===== config.mk =====
export PLATFORM = asap7
export DESIGN_NAME = acquisition_scheduler
export DESIGN_NICKNAME = d
export VERILOG_FILES = /design/src/rtl/acquisition_scheduler.sv
export SDC_FILE = /design/constraint.sdc
export NUM_CORES = 1
export LEC_CHECK = 0
export BUFFER_PORTS_ARGS = -buffer_cell BUFx2_ASAP7_75t_R
export CELL_PAD_IN_SITES_DETAIL_PLACEMENT = 1
export CELL_PAD_IN_SITES_GLOBAL_PLACEMENT = 1
export CORE_ASPECT_RATIO = 0.8
export CORE_UTILIZATION = 53
export CORNER = WC
export DETAILED_ROUTE_END_ITERATION = 16
export PLACE_DENSITY_LB_ADDON = 0.1
export SYNTH_ARGS = -nofsm -noshare
export SYNTH_HDL_FRONTEND = slang
export SYNTH_SLANG_ARGS = --single-unit

===== constraint.sdc =====
# times in ps, capacitances in fF
create_clock -name CLK -period 1440 [get_ports CLK]
set_clock_uncertainty 20 [all_clocks]
set_input_delay 288 -clock CLK [delete_from_list [all_inputs] [get_ports CLK]]
set_output_delay 288 -clock CLK [all_outputs]
set_load 2 [all_outputs]

===== src/rtl/acquisition_scheduler.sv =====
// Acquisition sequencer: per transmit burst, skip a range-gate delay, gate ADC samples into
// storage, and after the programmed number of bursts hand the frame to the output interface.
module acquisition_scheduler #(
    parameter int DELAY_WIDTH    = 16,
    parameter int GATE_SCALE     = 16,
    parameter int TIMEOUT_CYCLES = 1048576
) (
    input  logic                   CLK,
    input  logic                   RESET,
    input  logic                   ENABLE,
    input  logic                   TX_START,
    input  logic                   SAMPLE_STB,
    input  logic [DELAY_WIDTH-1:0] GATE_DELAY,
    input  logic [7:0]             GATE_LENGTH,
    input  logic [7:0]             BURSTS,
    input  logic                   READY2WRITE,
    input  logic                   READY2READ,
    input  logic                   FRAME_DONE,
    output logic                   WRITE_EN,
    output logic                   READOUT_EN,
    output logic                   BUSY,
    output logic                   OVERRUN,
    output logic                   TIMEOUT,
    output logic [2:0]             STATE,
    output logic [7:0]             BURST_CNT
);

    localparam int SCALE_W = $clog2(GATE_SCALE);
    localparam int LEN_W   = 8 + SCALE_W + 1;
    localparam int CNT_W   = (DELAY_WIDTH > LEN_W) ? DELAY_WIDTH : LEN_W;
    localparam int WD_W    = $clog2(TIMEOUT_CYCLES) + 1;

    typedef enum logic [2:0] {
        ST_IDLE    = 3'd0,
        ST_WAIT_TX = 3'd1,
        ST_DELAY   = 3'd2,
        ST_CAPTURE = 3'd3,
        ST_WAIT_RD = 3'd4,
        ST_READOUT = 3'd5
    } state_t;

    state_t                 state_reg, state_next;
    logic [CNT_W-1:0]       cnt_reg, cnt_next;
    logic [DELAY_WIDTH-1:0] delay_reg, delay_next;
    logic [7:0]             length_reg, length_next;
    logic [7:0]             bursts_reg, bursts_next;
    logic [7:0]             burst_cnt_reg, burst_cnt_next;
    logic [WD_W-1:0]        wd_reg, wd_next;
    logic                   write_en_reg, write_en_next;
    logic                   readout_en_reg, readout_en_next;
    logic                   busy_reg, busy_next;
    logic                   overrun_reg, overrun_next;
    logic                   timeout_reg, timeout_next;

    logic [CNT_W-1:0] cnt_inc;
    logic [CNT_W-1:0] gate_target;

    assign cnt_inc     = cnt_reg + CNT_W'(1);
    // Latched length is never zero, so the target is at least one GATE_SCALE unit.
    assign gate_target = CNT_W'(length_reg) << SCALE_W;

    always_ff @(posedge CLK or negedge RESET) begin
        if (!RESET) begin
            state_reg      <= ST_IDLE;
            cnt_reg        <= '0;
            delay_reg      <= '0;
            length_reg     <= '0;
            bursts_reg     <= '0;
            burst_cnt_reg  <= '0;
            wd_reg         <= '0;
            write_en_reg   <= 1'b0;
            readout_en_reg <= 1'b0;
            busy_reg       <= 1'b0;
            overrun_reg    <= 1'b0;
            timeout_reg    <= 1'b0;
        end else begin
            state_reg      <= state_next;
            cnt_reg        <= cnt_next;
            delay_reg      <= delay_next;
            length_reg     <= length_next;
            bursts_reg     <= bursts_next;
            burst_cnt_reg  <= burst_cnt_next;
            wd_reg         <= wd_next;
            write_en_reg   <= write_en_next;
            readout_en_reg <= readout_en_next;
            busy_reg       <= busy_next;
            overrun_reg    <= overrun_next;
            timeout_reg    <= timeout_next;
        end
    end

    always_comb begin
        state_next     = state_reg;
        cnt_next       = cnt_reg;
        delay_next     = delay_reg;
        length_next    = length_reg;
        bursts_next    = bursts_reg;
        burst_cnt_next = burst_cnt_reg;
        wd_next        = wd_reg;
        overrun_next   = overrun_reg;
        timeout_next   = timeout_reg;
        write_en_next  = 1'b0;

        if (!ENABLE) begin
            state_next = ST_IDLE;
        end else begin
            case (state_reg)
                ST_IDLE: begin
                    overrun_next   = 1'b0;
                    timeout_next   = 1'b0;
                    burst_cnt_next = '0;
                    state_next     = ST_WAIT_TX;
                end
                ST_WAIT_TX: begin
                    if (TX_START) begin
                        delay_next  = GATE_DELAY;
                        length_next = (GATE_LENGTH == 8'd0) ? 8'd1 : GATE_LENGTH;
                        bursts_next = (BURSTS == 8'd0) ? 8'd1 : BURSTS;
                        cnt_next    = '0;
                        state_next  = (GATE_DELAY == '0) ? ST_CAPTURE : ST_DELAY;
                    end
                end
                ST_DELAY: begin
                    if (TX_START)
                        overrun_next = 1'b1;
                    if (SAMPLE_STB) begin
                        if (cnt_inc == CNT_W'(delay_reg)) begin
                            cnt_next   = '0;
                            state_next = ST_CAPTURE;
                        end else begin
                            cnt_next = cnt_inc;
                        end
                    end
                end
                ST_CAPTURE: begin
                    if (TX_START)
                        overrun_next = 1'b1;
                    if (SAMPLE_STB) begin
                        cnt_next = cnt_inc;
                        if (READY2WRITE)
                            write_en_next = 1'b1;
                        else
                            overrun_next = 1'b1;
                        if (cnt_inc == gate_target) begin
                            burst_cnt_next = burst_cnt_reg + 8'd1;
                            state_next = ((burst_cnt_reg + 8'd1) == bursts_reg) ? ST_WAIT_RD : ST_WAIT_TX;
                        end
                    end
                end
                ST_WAIT_RD: begin
                    if (READY2READ) begin
                        wd_next    = '0;
                        state_next = ST_READOUT;
                    end
                end
                ST_READOUT: begin
                    wd_next = wd_reg + WD_W'(1);
                    if (FRAME_DONE) begin
                        burst_cnt_next = '0;
                        state_next     = ST_WAIT_TX;
                    end else if (wd_reg == WD_W'(TIMEOUT_CYCLES - 1)) begin
                        timeout_next = 1'b1;
                        state_next   = ST_IDLE;
                    end
                end
                default: state_next = ST_IDLE;
            endcase
        end

        // Registered outputs track the state being entered so they align with STATE.
        readout_en_next = (state_next == ST_READOUT);
        busy_next       = (state_next != ST_IDLE) && (state_next != ST_WAIT_TX);
    end

    assign WRITE_EN   = write_en_reg;
    assign READOUT_EN = readout_en_reg;
    assign BUSY       = busy_reg;
    assign OVERRUN    = overrun_reg;
    assign TIMEOUT    = timeout_reg;
    assign STATE      = state_reg;
    assign BURST_CNT  = burst_cnt_reg;

endmodule

==> results.json <==
{
  "max_cap_violations": 0,
  "slew_violations": 0,
  "dp_hpwl_mm": 1.31,
  "grtUsageTotal": 0.105,
  "crit_family": "simple AND/OR/NAND/NOR gates",
  "clock-sinks": 85,
  "final_antenna_net_count": 0,
  "power.density_nw_per_um2": 1650,
  "ys_top_cells_by_area": "DFFASRHQNx1, AO21x1, OAI21x1",
  "areaGrowthSynthToFinish_pct": 10.8,
  "layout_min_cycle_time_ps": 826,
  "wirelength_mm": 1.72,
  "yosysWarnings": 1,
  "endpoint_kind": "flop",
  "drive_above_1_share": 0.252,
  "fmax_mhz": 1210,
  "insertion_delay_ps": 97,
  "wl_m3_um": 804,
  "grt_max_degree": 57,
  "cts-hold-fix-buffers": 0,
  "final_hold_viol_count": 0,
  "rsz0062_at_grt": "no",
  "dp_cells": 743,
  "crit_arrival_ps": 869,
  "cts_buffer_depth": 2,
  "ys_types": 37,
  "row_count": 40,
  "clock-root-buffer": "BUFx4",
  "share_comb_of_total_power": 0.332,
  "dr_wl_m4_um": 159,
  "relSlewSlack": 0.244,
  "status": "finished clean",
  "path_class": "reg -> reg",
  "worst-path-buf-inv": 0,
  "cts_inserted_buffers": 9,
  "power_switching_uw": 52.0,
  "n_fill_cell": 1056,
  "clkPwrFrac": 0.226,
  "period_share": 0.574,
  "p_int_uw": 91.8,
  "grt_pass1_vias": 5327,
  "p_sw_frac": 0.360,
  "path_cells": "OR4x1 > OR3x2 > OR3x2 > AND3x1 > OA33x2 > AO21x2 > OR4x2 > OAI21x1",
  "grt-ovfl-total": 0,
  "yosysTopAreaCellShare": 0.406,
  "fp.dieW_um": 15.7,
  "setup_viol": 0,
  "ys_seq_elements": 85,
  "cpPeakStageDelay_ps": 178,
  "yosysTopAreaCell": "DFFASRHQNx1",
  "post_cts_resized": 0,
  "largest_register_ffs": 21,
  "routabilityCongestion": 0.546,
  "final_cells": 759,
  "postSynthCellCount": 560,
  "routedWlPerCell_um": 2.26,
  "viasPerCell": 7.67,
  "setup_ws_ps": 614,
  "coreArea_um2": 147,
  "drc": 0,
  "worst_ep_required_time_ps": 1483,
  "wl_m2_um": 726,
  "dp_slack_ps": 627,
  "ios": 56,
  "min_path_type": "reg -> reg",
  "yosysSeqAreaShare": 0.406,
  "first_pass_iters": 4,
  "seq_power_share": 0.442,
  "drtIter0Drc": 169,
  "cp_max_fo": 23,
  "cp_slowest_cell": "DFFASRHQNx1",
  "cp-start-kind": "flop",
  "fin_util": 0.598,
  "die_area_um2": 203,
  "syn_area_per_cell_um2": 0.142,
  "diodes": 0,
  "grt_pass1_wl_mm": 2.71,
  "num_vias": 5824,
  "die_h_um": 12.9,
  "peakVddDrop_mv": 0.581,
  "htreeDepth": 3,
  "portBuffers": 55,
  "synth_area_um2": 79.3,
  "setup-tns-final_ps": 0,
  "cpMostUsedCell": "OR3x2",
  "clk_pin_slew_ps": 39,
  "nets": 714,
  "leakagePower_nw": 822,
  "cts_tree": "done",
  "postCtsSetupRepairBufs": 0,
  "tightest_slew_ps": 242,
  "start_util": 0.539
}
[path summary, 6_finish.rpt]
kind | from | to | slack, ps | cells past startpoint
min in group asynchronous | RESET | wd_reg[15] | 208 | 1
max reg2reg | cnt_reg[5] | cnt_reg[2] | 614 | 8
max | cnt_reg[5] | cnt_reg[2] | 614 | 8
max in group asynchronous | RESET | delay_reg[10] | 990 | 2
min reg2reg | bursts_reg[0] | bursts_reg[0] | 77 | 1
min | bursts_reg[0] | bursts_reg[0] | 77 | 1
[cells in the mapped netlist, drive strengths merged]
cell type / instances
AND2: 17
AND3: 39
AND4: 10
AND5: 5
AO21: 49
AO22: 2
AO221: 1
AOI21: 8
AOI211: 3
AOI22: 4
AOI221: 2
BUF: 37
DFFASRHQN: 85
INV: 47
NAND2: 28
NAND3: 2
NOR2: 31
NOR3: 7
OA21: 20
OA211: 8
OA31: 3
OA33: 1
OAI21: 32
OAI22: 7
OR2: 8
OR3: 37
OR4: 25
OR5: 6
TIEHI: 1
XNOR2: 21
XOR2: 14
[final cells by class]
cell class	instances	area, um^2	share of cell area
Tie cell	85	3.72	0.0423
Clock buffer	11	1.27	0.0144
Sequential cell	85	32.2	0.367
Tap cell	80	2.33	0.0266
Inverter	47	2.06	0.0234
Timing Repair Buffer	56	4.11	0.0468
Clock inverter	5	0.408	0.00465
Multi-Input combinational cell	390	41.7	0.475
[metrics by stage]
step,power [mW],instance area (um^2),hold WS (ps)
after floorplan,0.105,83.0,66.2
after global placement,0.111,86.2,75.5
after detailed placement,0.112,86.2,78.2
after CTS,0.145,87.8,77.5
after global routing,0.150,87.8,80.8
final,0.145,87.8,77.3
[placed cells by master (no fill, tap or decap), types with 6 or more instances in the layout]
cell,Yosys,routed
AOI21x1,8,8
OAI21x1,32,32
OR4x1,22,22
TIEHIx1,1,85
BUFx2,24,55
OAI22x1,7,7
OA21x2,20,20
NOR2x1,30,30
AND4x1,10,10
AND3x1,39,39
XOR2x2,14,14
AO21x1,48,48
XNOR2x2,21,21
NOR3x1,7,7
OA211x2,8,8
OR5x1,6,6
OR2x2,8,8
BUFx4,0,10
INVx1,47,47
OR3x1,35,35
AND2x2,17,17
NAND2x1,28,28
DFFASRHQNx1,85,85
[layer usage]
metal / part of all wire / global-route usage / vias to the layer above
M6: 0 / 0 / 0
M2: 0.42 / 0.270 / 3349
M5: 0.014 / 0.0188 / 0
M4: 0.093 / 0.0318 / 31
M7: 0 / 0 / -
M1: - / - / 2105
M3: 0.47 / 0.197 / 339
[power groups by stage]
stage / registers [mW] / clock network [mW] / logic [mW]
2_1_floorplan: 0.0599 / 0 / 0.0447
3_3_place_gp: 0.0647 / 0 / 0.0466
3_5_place_dp: 0.0649 / 0 / 0.0476
4_1_cts: 0.0637 / 0.0332 / 0.0478
5_1_grt: 0.0645 / 0.0349 / 0.0503
6_report: 0.0639 / 0.0327 / 0.0481
[logic make-up (layout without fill, tap and decap cells)]
family	count (synthesis)	in the layout	synth area share
other	1	85	0.000552
flip-flops	85	85	0.406
buffers and inverters	84	119	0.0668
XOR/XNOR	35	35	0.0708
AND/OR/NAND/NOR	215	215	0.258
AO/OA/AOI/OAI	140	140	0.198
[worst register-to-register path: cells and delay by family (launching register included)]
kind,cells,stage delay [ps]
flip-flops,1,178
AND/OR/NAND/NOR,5,431
AO/OA/AOI/OAI,3,165
(Power assumes the default switching activity.)
